## src/rtl/serial_adder_seq_if.sv

```systemverilog
// Request/result bundle for the bit-serial adder: operands and start in,
// busy/done status and the held sum/carry-out back.
interface serial_adder_seq_if #(
  parameter int unsigned WIDTH = 4
);
  logic             start;
  logic [WIDTH-1:0] a;
  logic [WIDTH-1:0] b;
  logic             cin;
  logic             busy;
  logic             done;
  logic [WIDTH-1:0] sum;
  logic             cout;

  modport master (
    output start, a, b, cin,
    input  busy, done, sum, cout
  );

  modport slave (
    input  start, a, b, cin,
    output busy, done, sum, cout
  );
endinterface

```

## src/rtl/serial_adder_seq.sv

```systemverilog
// Bit-serial WIDTH-bit adder: one sum1bcc full adder is fed one bit pair per
// clock, LSB first, through a registered carry loop; result held until next start.

module sum1bcc (
  input  logic x,
  input  logic y,
  input  logic c,
  output logic out,
  output logic z
);
  assign out = x ^ y ^ c;
  assign z   = (x & y) | (c & (x ^ y));
endmodule

module serial_adder_seq #(
  parameter int unsigned WIDTH = 4
) (
  input  logic                clk,
  input  logic                rst_n,
  serial_adder_seq_if.slave   bus
);

  localparam int unsigned CW = $clog2(WIDTH) + 1;

  typedef enum logic [1:0] {
    S_IDLE  = 2'd0,
    S_SHIFT = 2'd1,
    S_DONE  = 2'd2
  } state_e;

  state_e           state_q, state_d;
  logic [WIDTH-1:0] a_sh_q, a_sh_d;
  logic [WIDTH-1:0] b_sh_q, b_sh_d;
  logic [WIDTH-1:0] res_sh_q, res_sh_d;
  logic [WIDTH-1:0] sum_q, sum_d;
  logic [CW-1:0]    cnt_q, cnt_d;
  logic             carry_q, carry_d;
  logic             cout_q, cout_d;
  logic             busy_q, busy_d;
  logic             done_q, done_d;

  logic             fa_out, fa_z;
  logic             last_c;
  logic [WIDTH-1:0] res_next_c;

  sum1bcc u_fa (
    .x   (a_sh_q[0]),
    .y   (b_sh_q[0]),
    .c   (carry_q),
    .out (fa_out),
    .z   (fa_z)
  );

  assign last_c = (cnt_q == CW'(WIDTH - 1));
  // New sum bit enters at the MSB; after WIDTH shifts bit 0 holds the LSB.
  assign res_next_c = WIDTH'({fa_out, res_sh_q} >> 1);

  // State register
  always_ff @(posedge clk or negedge rst_n) begin
    if (!rst_n) begin
      state_q <= S_IDLE;
    end else begin
      state_q <= state_d;
    end
  end

  // Next-state logic
  always_comb begin
    state_d = state_q;
    case (state_q)
      S_IDLE:  if (bus.start) state_d = S_SHIFT;
      S_SHIFT: if (last_c)    state_d = S_DONE;
      S_DONE:                 state_d = S_IDLE;
      default:                state_d = S_IDLE;
    endcase
  end

  // Status outputs, registered so they line up with the state they describe
  always_comb begin
    busy_d = 1'b0;
    done_d = 1'b0;
    if (state_d == S_SHIFT) busy_d = 1'b1;
    if (state_d == S_DONE)  done_d = 1'b1;
  end

  // Datapath next values; everything holds outside IDLE-load and SHIFT
  always_comb begin
    a_sh_d   = a_sh_q;
    b_sh_d   = b_sh_q;
    res_sh_d = res_sh_q;
    carry_d  = carry_q;
    cnt_d    = cnt_q;
    sum_d    = sum_q;
    cout_d   = cout_q;
    case (state_q)
      S_IDLE: begin
        if (bus.start) begin
          a_sh_d   = bus.a;
          b_sh_d   = bus.b;
          carry_d  = bus.cin;
          res_sh_d = '0;
          cnt_d    = '0;
        end
      end
      S_SHIFT: begin
        res_sh_d = res_next_c;
        carry_d  = fa_z;
        a_sh_d   = a_sh_q >> 1;
        b_sh_d   = b_sh_q >> 1;
        cnt_d    = cnt_q + CW'(1);
        if (last_c) begin
          sum_d  = res_next_c;
          cout_d = fa_z;
        end
      end
      default: ;
    endcase
  end

  always_ff @(posedge clk or negedge rst_n) begin
    if (!rst_n) begin
      a_sh_q   <= '0;
      b_sh_q   <= '0;
      res_sh_q <= '0;
      carry_q  <= 1'b0;
      cnt_q    <= '0;
      sum_q    <= '0;
      cout_q   <= 1'b0;
      busy_q   <= 1'b0;
      done_q   <= 1'b0;
    end else begin
      a_sh_q   <= a_sh_d;
      b_sh_q   <= b_sh_d;
      res_sh_q <= res_sh_d;
      carry_q  <= carry_d;
      cnt_q    <= cnt_d;
      sum_q    <= sum_d;
      cout_q   <= cout_d;
      busy_q   <= busy_d;
      done_q   <= done_d;
    end
  end

  assign bus.busy = busy_q;
  assign bus.done = done_q;
  assign bus.sum  = sum_q;
  assign bus.cout = cout_q;

endmodule

```

## src/flat_wrapper.sv

```systemverilog
// flat-port wrapper written by rule: the top's interface ports become plain ports
module serial_adder_seq_flat 
#(
  parameter int unsigned WIDTH = 4
)
  (clk, rst_n, bus_start, bus_a, bus_b, bus_cin, bus_busy, bus_done, bus_sum, bus_cout);
  serial_adder_seq_if #(.WIDTH(WIDTH)) bus_i ();
  input  logic clk;
  input  logic rst_n;
  input wire logic [$bits(bus_i.start)-1:0] bus_start;
  input wire logic [$bits(bus_i.a)-1:0] bus_a;
  input wire logic [$bits(bus_i.b)-1:0] bus_b;
  input wire logic [$bits(bus_i.cin)-1:0] bus_cin;
  output wire logic [$bits(bus_i.busy)-1:0] bus_busy;
  output wire logic [$bits(bus_i.done)-1:0] bus_done;
  output wire logic [$bits(bus_i.sum)-1:0] bus_sum;
  output wire logic [$bits(bus_i.cout)-1:0] bus_cout;
  assign bus_i.start = bus_start;
  assign bus_i.a = bus_a;
  assign bus_i.b = bus_b;
  assign bus_i.cin = bus_cin;
  assign bus_busy = bus_i.busy;
  assign bus_done = bus_i.done;
  assign bus_sum = bus_i.sum;
  assign bus_cout = bus_i.cout;
  serial_adder_seq #(.WIDTH(WIDTH)) u_core (.clk(clk), .rst_n(rst_n), .bus(bus_i));
endmodule
```

## config.mk

```make
export PLATFORM = asap7
export DESIGN_NAME = serial_adder_seq_flat
export DESIGN_NICKNAME = d
export VERILOG_FILES = /design/src/rtl/serial_adder_seq_if.sv /design/src/rtl/serial_adder_seq.sv /design/src/flat_wrapper.sv
export SDC_FILE = /design/constraint.sdc
export NUM_CORES = 1
export LEC_CHECK = 0
export BUFFER_PORTS_ARGS = -buffer_cell BUFx2_ASAP7_75t_R
export CELL_PAD_IN_SITES_DETAIL_PLACEMENT = 1
export CELL_PAD_IN_SITES_GLOBAL_PLACEMENT = 2
export CORE_MARGIN = 0.5
export CORE_UTILIZATION = 38
export CORNER = BC
export DETAILED_ROUTE_END_ITERATION = 8
export PLACE_DENSITY_LB_ADDON = 0.1
export SYNTH_ARGS = -nofsm -noshare
export SYNTH_HDL_FRONTEND = slang
export SYNTH_SLANG_ARGS = --single-unit
```

## constraint.sdc

```tcl
# times in ps, capacitances in fF
create_clock -name clk -period 210 [get_ports clk]
set_input_delay 42 -clock clk [delete_from_list [all_inputs] [get_ports clk]]
set_output_delay 42 -clock clk [all_outputs]
set_load 1 [all_outputs]
```

# Word-level counts from Yosys, hierarchy flattened
# Index checks and enable logic that the tools add are counted.
# Widths: inputs -> output; s select.
dict set report totals {
  inputBits 12
  word_cells 40
  ff_bits 25
}
dict set report classes {
  n_bitwise 5
  reduce_logical 4
  n_mux 15
  eq_ne 5
  addsub 1
}
# operator count
set op_table {}
lappend op_table {{$pmux 4 s2} 3}
lappend op_table {{$mux 4} 3}
lappend op_table {{$pmux 3 s2} 1}
lappend op_table {{$eq 2x1->1 const B} 2}
lappend op_table {{$mux 2} 2}
lappend op_table {{$pmux 2 s2} 1}
lappend op_table {{$reduce_and 2->1} 2}
lappend op_table {{$add 3x1->3 const B} 1}
lappend op_table {{$eq 3x2->1 const B} 1}
lappend op_table {{$mux 1} 3}
lappend op_table {{$mux 3} 1}
lappend op_table {{$and 1x1->1} 2}
lappend op_table {{$eq 2x2->1 const B} 1}
lappend op_table {{$logic_not 2->1} 1}
lappend op_table {{$ne 2x2->1 const B} 1}
lappend op_table {{$pmux 1 s2} 1}
lappend op_table {{$reduce_bool 2->1} 1}
lappend op_table {{$xor 1x1->1} 2}
lappend op_table {{$or 1x1->1} 1}

# Longest topological paths before layout
# Gate-level depths: netlist (run 1).
dict set report logic_depth {
  depth_word 5
  mapped_depth 8
  depth_no_buf 6
}

# Hierarchy
# A second synthesis (run 1) with hierarchy kept.
dict set report hier_totals {
  hier_cells 96
  area_unflattened_um2 15.294
}
# module area_each_um2 instances cells_per_inst seq_area_each_um2
set by_module_without_submodules {}
lappend by_module_without_submodules {serial_adder_seq 14.944 1 93 8.340}
lappend by_module_without_submodules {sum1bcc 0.350 1 3 0.000}

# Least setup slack after synthesis (run 1)
# OpenSTA, ideal clock, no wires.
dict set report synth_path {
  path_type {register to register}
  start {register u_core.state_q[0]}
  end {register u_core.sum_q[3], in the netlist u_core.bus.sum[3]}
  required_ps 195.3
  setup_ps 14.7
  path_stages_with_launch 9
  t_arrival_ps 144.2
  path_slack_ps 51.1
  path_buffers 2
  path_cell_list {DFFASRHQNx1 -> BUFx6f -> INVx8 -> NAND2x2 -> OR2x6 -> INVx4 -> BUFx12f -> NAND2x1 -> OA21x2}
}
dict set report synth_via {
  elab_chain_cells 2
}
# element line
set synth_rtl {}
lappend synth_rtl {{from (decl)} serial_adder_seq.sv:31} ;# state_e state_q, state_d;
lappend synth_rtl {{from (signal assigned)} serial_adder_seq.sv:63} ;# state_q <= state_d;
lappend synth_rtl {{$eq 2x1->1} serial_adder_seq.sv:95} ;# case (state_q)
lappend synth_rtl {{$reduce_and 2->1 (no source line)} -}
lappend synth_rtl {{to (signal assigned)} serial_adder_seq.sv:137} ;# sum_q <= sum_d;
lappend synth_rtl {{to (decl)} serial_adder_seq.sv:35} ;# logic [WIDTH-1:0] sum_q, sum_d;
# Every way passes these cells.
# A chain may end at the register's enable or synchronous reset.

==> flow_summary.yaml, run 1 <==
outcome:
  run_status: "complete, no violations"
yosys:
  syn_avg_cell_area_um2: 0.156
  synth_comb_area_leader: "compound AO/OA/AOI/OAI gates"
  ys_seq_area_share_pct: 51.3
  synth_xor_xnor_area_share_pct: 0
  postSynthCellCount: 104
  synth_fa_ha_area_share_pct: 1.26
  yosys.area_share.simple_pct: 13.3
  synth_flop_cell: "DFFASRHQNx1"
  syn_area_um2: 16.3
  yosysWarnings: 1
  ys_types: 27
  synth-seq-cells: 22
  async_reset_ff_share_pct: 100
  synth_compound_area_share_pct: 23.5
global_route:
  grt_first_pass_wirelength_um: 454
  grt_start_max_net_pins: 23
  grt-ovfl-total: 0
  first_global_vias: 1014
  track_usage_pct: 6.43
setup_path:
  worstReg2RegStart: "u_core.state_q[0]"
  path_class: "reg -> out"
  critPathBufInv: 2
  path_cells: "INVx8, BUFx2"
  regToRegEndpoint: "u_core.bus.sum[3]"
  cp-end-kind: "output port"
  cp.depth: 2
  start_kind: "register"
  cp.arrival_ps: 139
  slowest_delay_ps: 73
  cp_top_family: "flip-flops"
  cp.required_ps: 168
  cp_max_fo: 7
  critPathCapture: "bus_busy"
  crit_start: "u_core.state_q[0]"
  r2r_slack_ps: 31
  slowest_stage: "DFFASRHQNx1"
  rr_worst_depth: 6
sta:
  setup_viol: 0
  min_period_ps: 181
  fin_ws_ps: 28.6
  fin_crit_sh_pct: 86.4
  worst_pin_slew_ps: 73.2
  maxSlewHeadroom_pct: 77.1
  rsz0062_at_grt: "false"
  clock_skew_ps: 3.12
  hold_viol: 0
  setup_tns_ps: 0
  drv_slew: 0
  max_freq_mhz: 5510
place:
  dp_hpwl_um: 200
  gp_congestion: 0.481
  port_buffers: 18
  dp_slack_ps: 36.3
cells_and_area:
  final_layout_size_suffix_gt1_share_pct: 30.8
  fin_nets: 157
  multi_input_area_um2: 6.18
  syn_to_final_growth_pct: 20.4
  final_cell_mix: "22 x DFFASRHQNx1, 22 x TIEHIx1, 21 x BUFx2"
  diodes: 0
  ff_latch_area_um2: 8.34
  fillers: 286
route:
  totalWireLength_um: 270
  wl_m3_um: 119
  highest_layer: "M5"
  wl_per_cell_um: 1.41
  vias: 1025
  wl_m4_um: 12
  dr.first_iter.drc_count: 5
  m2Wirelength_um: 124
  avgViaCountPerCell: 5.37
  antenna_left: 0
  route.detailed.drc: 0
  dr.pass1.iters: 2
die:
  die_h_um: 7.54
  num_io_pins: 19
  die_x_um: 7.54
  initial_core_util_pct: 38.7
  coreArea_um2: 42.0
  die-area_um2: 56.9
  rows: 24
pwr:
  vdd_ir_drop_max_mv: 5.83
  p_leak_uw: 0.00839
  power-per-cell-area_mw_per_mm2: 41700
cts:
  htree_levels: 1
  root_buffer: "BUFx2"
  path_clk_slew_ps: 29
  cts_buffers: 3
  tritoncts: "built"
  clock_sinks: 22
  cts_hold_buf: 0
  clk_latency_ps: 36
  cts_buffer_depth: 2
  cts_setup_buffers: 0
  cts-resized-gates: 0
worst_hold_path:
  hp-class: "in -> async"
flow_run:
  cap_violations: 0
==> synthesized netlist by cell type (2+ instances only) <==
cell type	n	area (um^2)
NAND2x1	6	0.525
AO21x1	6	0.525
NOR2x1	5	0.437
DFFASRHQNx1	22	8.34
OAI22x1	3	0.437
OAI21x1	5	0.583
AOI22x1	2	0.292
BUFx3	2	0.175
OR3x1	3	0.262
OA21x2	12	1.22
AO22x1	4	0.525
INVx1	14	0.612
AND2x2	2	0.175
AND3x1	5	0.437
==> final cells by class <==
cell class / instances / share of cell area, %
Clock buffer: 3 / 1.12
Clock inverter: 1 / 0.372
Tap cell: 48 / 7.15
Timing Repair Buffer: 20 / 7.59
Inverter: 17 / 4.69
Tie cell: 22 / 4.91
Sequential cell: 22 / 42.6
Multi-Input combinational cell: 58 / 31.6
==> metrics by stage <==
stage / util, % / instances / power [uW] / hold WS [ps] / instance area (um^2)
3_5_place_dp: 45.9 / 187 / 750 / 39.4 / 19.3
6_report: 46.6 / 191 / 816 / 11.1 / 19.6
2_1_floorplan: - / 125 / 710 / 25.1 / 17.2
4_1_cts: 46.6 / 191 / 823 / 10.8 / 19.6
5_1_grt: 46.6 / 191 / 850 / 11.4 / 19.6
3_3_place_gp: 45.9 / 187 / 747 / 39.1 / 19.3
==> kinds of logic after synthesis <==
logic type               Yosys count
AO/OA/AOI/OAI                     34
buffers and inverters             23
AND/OR/NAND/NOR                   23
flip-flops                        22
adder cells (fa/ha/maj)            1
other                              1
==> power breakdown <==
part           internal (uW)  switching (uW)
clock                   22.4            51.3
sequential               261            64.8
combinational            204             212
==> state kept, by name, indices dropped and copies added (netlist names) <==
signal	cells
u_core.a_sh_q	4
u_core.b_sh_q	4
u_core.bus.sum	4
u_core.cnt_q	3
u_core.res_sh_q	3
u_core.bus.cout	1
u_core.bus.done	1
u_core.carry_q	1
u_core.state_q	1
==> worst min path at each step <==
stage,from,endpoint,slack [ps],cells past startpoint
6_report,rst_n,u_core.b_sh_q[2],11,1
5_1_grt,rst_n,u_core.b_sh_q[2],11,1
4_1_cts,rst_n,u_core.b_sh_q[2],11,1
3_5_place_dp,u_core.cnt_q[2],u_core.cnt_q[2],39,1
3_3_place_gp,u_core.carry_q,u_core.carry_q,39,1
2_1_floorplan,rst_n,u_core.a_sh_q[0],25,0
==> per-layer routing <==
metal | GRT usage (%) | vias up
M1 | - | 393
M2 | 16.1 | 579
M3 | 11.3 | 36
M4 | 1.61 | 17
M5 | 2.77 | 0
M6 | 0 | 0
M7 | 0 | -
No activity file was read; power rests on OpenSTA's default activity.
==> inputs of run 2 (changes only) <==
--- a/config.mk
+++ b/config.mk
@@ -15,4 +15,6 @@
 export PLACE_DENSITY_LB_ADDON = 0.1
 export SYNTH_ARGS = -nofsm -noshare
 export SYNTH_HDL_FRONTEND = slang
+export SYNTH_HIERARCHICAL = 1
+export SYNTH_MINIMUM_KEEP_SIZE = 0
 export SYNTH_SLANG_ARGS = --single-unit
==> run 2 against run 1 <==
Net effect:
- sequential cell count unchanged
- synthesized cell count fell by 7.7%
- critical path depth unchanged
- final area down 3.8%
- first-iteration DRC count grew to 6.2 times the previous value
- clock power up 20%
- routed wire length decreased by 6.7%
- sequential share of layout area grew 1.7 points
- utilization rose by 1.8 points
- power down 16%
- critical endpoint unchanged
- largest power group unchanged
- highest routed layer unchanged
==> flow_summary.yaml, run 2 <==
outcome:
  run_status: "complete, no violations"
die:
  initial_core_util_pct: 39.3
  die-area_um2: 53.9
  die_x_um: 7.34
  num_io_pins: 19
  rows: 23
  die_h_um: 7.34
  coreArea_um2: 38.9
route:
  vias: 945
  avgViaCountPerCell: 5.22
  route.detailed.drc: 0
  dr.first_iter.drc_count: 31
  wl_m4_um: 12
  m2Wirelength_um: 104
  wl_per_cell_um: 1.39
  wl_m3_um: 128
  dr.pass1.iters: 2
  antenna_left: 0
  totalWireLength_um: 252
cts:
  clock_sinks: 22
  cts-resized-gates: 0
  htree_levels: 1
  cts_hold_buf: 0
  tritoncts: "built"
  root_buffer: "BUFx2"
  cts_buffers: 3
  path_clk_slew_ps: 27
  cts_setup_buffers: 0
  clk_latency_ps: 35
  cts_buffer_depth: 2
pwr:
  power-per-cell-area_mw_per_mm2: 36400
  p_leak_uw: 0.00744
  vdd_ir_drop_max_mv: 7.33
cells_and_area:
  diodes: 0
  final_cell_mix: "22 x DFFASRHQNx1, 22 x TIEHIx1, 21 x BUFx2"
  fin_nets: 149
  syn_to_final_growth_pct: 23.2
  final_layout_size_suffix_gt1_share_pct: 30.4
yosys:
  ys_types: 23
  ys_seq_area_share_pct: 54.5
  synthTopCellsByArea: "DFFASRHQNx1 55%, AO22x1 12%, INVx1 5.4%"
  async_reset_ff_share_pct: 100
  synth_flop_cell: "DFFASRHQNx1"
  synth_most_common_cell: "DFFASRHQNx1"
  yosysWarnings: 34
  synth-seq-cells: 22
  postSynthCellCount: 96
  syn_area_um2: 15.3
  syn_avg_cell_area_um2: 0.159
  yosysTopAreaCell: "DFFASRHQNx1"
  synth_commonest_cells: "22 x DFFASRHQNx1, 19 x INVx1, 14 x AO22x1"
  yosys.area.top_type_share_pct: 54.5
setup_path:
  cp.required_ps: 168
  path_cells: "INVx1, BUFx2"
  rr_worst_depth: 4
  worstReg2RegStart: "u_core/state_q[0]"
  cp.arrival_ps: 147
  r2r_slack_ps: 36
  slowest_delay_ps: 52
  cp-end-kind: "output port"
  regToRegEndpoint: "u_core/cnt_q[1]"
  path_class: "reg -> out"
  slowest_stage: "DFFASRHQNx1"
  start_kind: "register"
  cp_max_fo: 14
  cp_top_family: "buffers and inverters"
  critPathBufInv: 2
global_route:
  grt_first_pass_wirelength_um: 419
  first_global_vias: 983
  track_usage_pct: 6.65
  grt-ovfl-total: 0
  grt_start_max_net_pins: 23
sta:
  worst_pin_slew_ps: 70.6
  rsz0062_at_grt: "false"
  fin_ws_ps: 21.4
  drv_slew: 0
  max_freq_mhz: 5300
  setup_tns_ps: 0
  setup_viol: 0
  clock_skew_ps: 3.23
  hold_viol: 0
  min_period_ps: 189
  fin_crit_sh_pct: 89.8
  maxSlewHeadroom_pct: 77.9
place:
  gp_congestion: 0.478
  dp_hpwl_um: 198
  port_buffers: 18
  dp_slack_ps: 41.1
flow_run:
  cap_violations: 0
worst_hold_path:
  hp-class: "in -> async"
## run 2: cell types whose count changed after synthesis, moves of 3 or more
cell / previous run / this run
NAND2x1: 6 / 2
AO21x1: 6 / 1
AO22x1: 4 / 14
AND3x1: 5 / 1
AO32x1: 0 / 4
NOR2x1: 5 / 1
OR3x1: 3 / 0
INVx1: 14 / 19
OA21x2: 12 / 4
OAI21x1: 5 / 2
## run 2: where the power goes
part / switching, uW / internal, uW / total [uW] / leakage, uW
Combinational: 162 / 161 / 324 / 0.00474
Sequential: 40.1 / 233 / 273 / 0.00242
Clock: 47.6 / 40.9 / 88.6 / 0.000283
## run 2: worst register-to-register path, stage delays in order (launching register included)
cell	delay, ps
DFFASRHQNx1	51
INVx1	32
OAI21x1	36
OR2x2	24
AO32x1	18
## run 2: cell type report
cell class	instances	area, um^2
fillers	266	20.1
flip-flops and latches	22	8.34
multi-input cells	45	5.25
repair buffers	19	1.40
well taps	46	1.34
inverters	23	1.15
tie cells	22	0.962
clock buffers	4	0.394
## run 2: metal layers
metal | track usage (%) | share of wire (%) | vias to the layer above
M7 | 0 | 0 | -
M6 | 0 | 0 | 0
M5 | 2.50 | 2.8 | 0
M4 | 1.55 | 4.8 | 12
M3 | 13.7 | 51 | 29
M2 | 14.8 | 41 | 533
M1 | - | - | 371
## run 2: stage by stage
step                      instance area, um^2  cells  util, %  hold WS, ps  total power, uW
final                                    18.8    181     48.4         13.2              685
after CTS                                18.8    181     48.4         12.9              691
after floorplan                          16.2    117        -         25.1              559
after global routing                     18.8    181     48.4         12.7              714
after detailed placement                 18.4    177     47.4         39.6              605
after global placement                   18.4    177     47.4         39.4              600
## run 2: how the worst max path moves through the flow
stage	start	to	slack, ps	depth (start not counted)
final	u_core/state_q[0]	bus_busy	21	2
after global routing	u_core/state_q[0]	bus_busy	13	2
after CTS	u_core/state_q[0]	bus_busy	21	2
after detailed placement	u_core/state_q[0]	u_core/cnt_q[1]	41	4
after global placement	u_core/state_q[0]	u_core/cnt_q[1]	45	4
after floorplan	u_core/bus.done	u_core/bus.sum[1]	60	6
## run 2: logic make-up after synthesis
family,count (synthesis),synth area share (%)
simple gates,13,8.39
compound gates,31,24.6
other cells,1,0.286
flops,22,54.5
fa+ha+maj,1,1.33
buf+inv,28,10.9
==> inputs of run 3 (changes only) <==
--- a/config.mk
+++ b/config.mk
@@ -8,8 +8,8 @@
 export BUFFER_PORTS_ARGS = -buffer_cell BUFx2_ASAP7_75t_R
 export CELL_PAD_IN_SITES_DETAIL_PLACEMENT = 1
 export CELL_PAD_IN_SITES_GLOBAL_PLACEMENT = 2
-export CORE_MARGIN = 0.5
-export CORE_UTILIZATION = 38
+export CORE_MARGIN = 0.75
+export CORE_UTILIZATION = 28
 export CORNER = BC
 export DETAILED_ROUTE_END_ITERATION = 8
 export PLACE_DENSITY_LB_ADDON = 0.1
==> run 3 against run 2 <==
Net effect:
- fmax down 4.7%
- global-route usage down 1.8 points
- power up 1.6%
- register-to-register slack better by 9 ps
- sequential power about the same
- final cell count up 5.0%
- via count up 4.7%
==> flow_summary.yaml, run 3 (same netlist as run 2, synthesis figures left out) <==
global_route:
  first_global_vias: 1031
  grt_start_max_net_pins: 23
  track_usage_pct: 4.89
  grt_first_pass_wirelength_um: 469
  grt-ovfl-total: 0
cells_and_area:
  final_layout_size_suffix_gt1_share_pct: 30.9
  fin_nets: 150
  diodes: 0
  fillers: 319
  finish.utilization_pct: 35.8
  syn_to_final_growth_pct: 25.3
  ff_latch_area_um2: 8.34
  final_cell_mix: "22 x DFFASRHQNx1, 22 x TIEHIx1, 21 x BUFx2"
  multi_input_area_um2: 5.25
cts:
  cts_buffer_depth: 2
  cts-resized-gates: 0
  cts_buffers: 3
  root_buffer: "BUFx2"
  cts_setup_buffers: 0
  htree_levels: 1
  cts_hold_buf: 0
  clock_sinks: 22
  clk_latency_ps: 36
  path_clk_slew_ps: 29
  tritoncts: "built"
die:
  die_h_um: 8.89
  coreArea_um2: 53.5
  die-area_um2: 79.0
  initial_core_util_pct: 28.6
  num_io_pins: 19
  rows: 27
  die_x_um: 8.89
sta:
  setup_viol: 0
  min_period_ps: 198
  worst_pin_slew_ps: 72.2
  drv_slew: 0
  max_freq_mhz: 5060
  fin_ws_ps: 12.2
  rsz0062_at_grt: "false"
  hold_viol: 0
  fin_crit_sh_pct: 94.2
  setup_tns_ps: 0
  maxSlewHeadroom_pct: 77.4
  clock_skew_ps: 3.29
route:
  route.detailed.drc: 0
  antenna_left: 0
  totalWireLength_um: 286
  avgViaCountPerCell: 5.21
  vias: 989
  dr.pass1.iters: 2
  wl_per_cell_um: 1.51
  dr.first_iter.drc_count: 32
setup_path:
  cp.arrival_ps: 156
  cp.required_ps: 168
  cp-end-kind: "output port"
  start_kind: "register"
  cp_max_fo: 8
  path_class: "reg -> out"
pwr:
  p_leak_uw: 0.00753
  seqPwrFrac_pct: 39.3
  power-per-cell-area_mw_per_mm2: 36300
  p_sw_uw: 258
  power.share.switching_pct: 37.0
  power_frac_comb_pct: 47.5
  vdd_ir_drop_max_mv: 4.07
  power_frac_clock_pct: 13.2
  intPower_uw: 439
place:
  dp_hpwl_um: 207
  dp_slack_ps: 48.4
  gp_congestion: 0.499
  port_buffers: 18
worst_hold_path:
  hp-class: "in -> async"
flow_run:
  cap_violations: 0
outcome:
  run_status: "complete, no violations"
run 3: changes by cell type in the layout (fill, tap and decap cells not counted), sizes merged:
cell,previous run,this run
BUF,23,24
run 3: worst max-delay path, cell delays in order, from the launching register on:
cell	delay [ps]
DFFASRHQNx1	53
INVx1	27
BUFx3	23
BUFx2	15
run 3: path summary, 6_finish.rpt:
| check | startpoint | to | slack (ps) | cells after the start |
|---|---|---|---|---|
| worst min register to register | u_core/res_sh_q[3] | u_core/res_sh_q[2] | 38 | 1 |
| worst max register to register | u_core/bus.done | u_core/bus.cout | 46 | 4 |
| worst min-delay path | rst_n | u_core/carry_q | 12 | 1 |
| worst max-delay path | u_core/state_q[0] | bus_busy | 12 | 3 |
| max in group asynchronous | rst_n | u_core/a_sh_q[3] | 182 | 1 |
| min in group clk | bus_a[3] | u_core/a_sh_q[3] | 18 | 2 |
run 3: cell type report:
class	instances	share of cell area (%)
Multi-Input combinational cell	45	27.4
Tie cell	22	5.02
Clock buffer	4	2.05
Tap cell	54	8.22
Timing Repair Buffer	20	7.76
Inverter	23	6.01
Sequential cell	22	43.5
run 3: metrics by stage:
step                      std cells  cell area [um^2]  hold WS, ps  power, uW
after floorplan                 117              16.2         25.1        559
after global routing            190              19.2         10.9        731
after detailed placement        186              18.8         41.0        612
final                           190              19.2         12.3        696
after CTS                       190              19.2         12.4        703
after global placement          186              18.8         41.2        611
run 3: routing by layer:
layer	global-route usage [%]	vias up	wire length, um
M1	-	373	-
M2	10.4	573	121
M3	9.85	28	138
M4	1.69	15	15
M5	2.00	0	11
M6	0	0	0
M7	0	-	0
run 3: power by group through the flow:
| stage | clock [uW] | combinational, uW | sequential (uW) |
|---|---|---|---|
| floorplan | 0 | 287 | 272 |
| global placement | 0 | 331 | 280 |
| detailed placement | 0 | 333 | 280 |
| CTS | 93.8 | 335 | 275 |
| global route | 100 | 352 | 279 |
| finish | 92.1 | 330 | 274 |
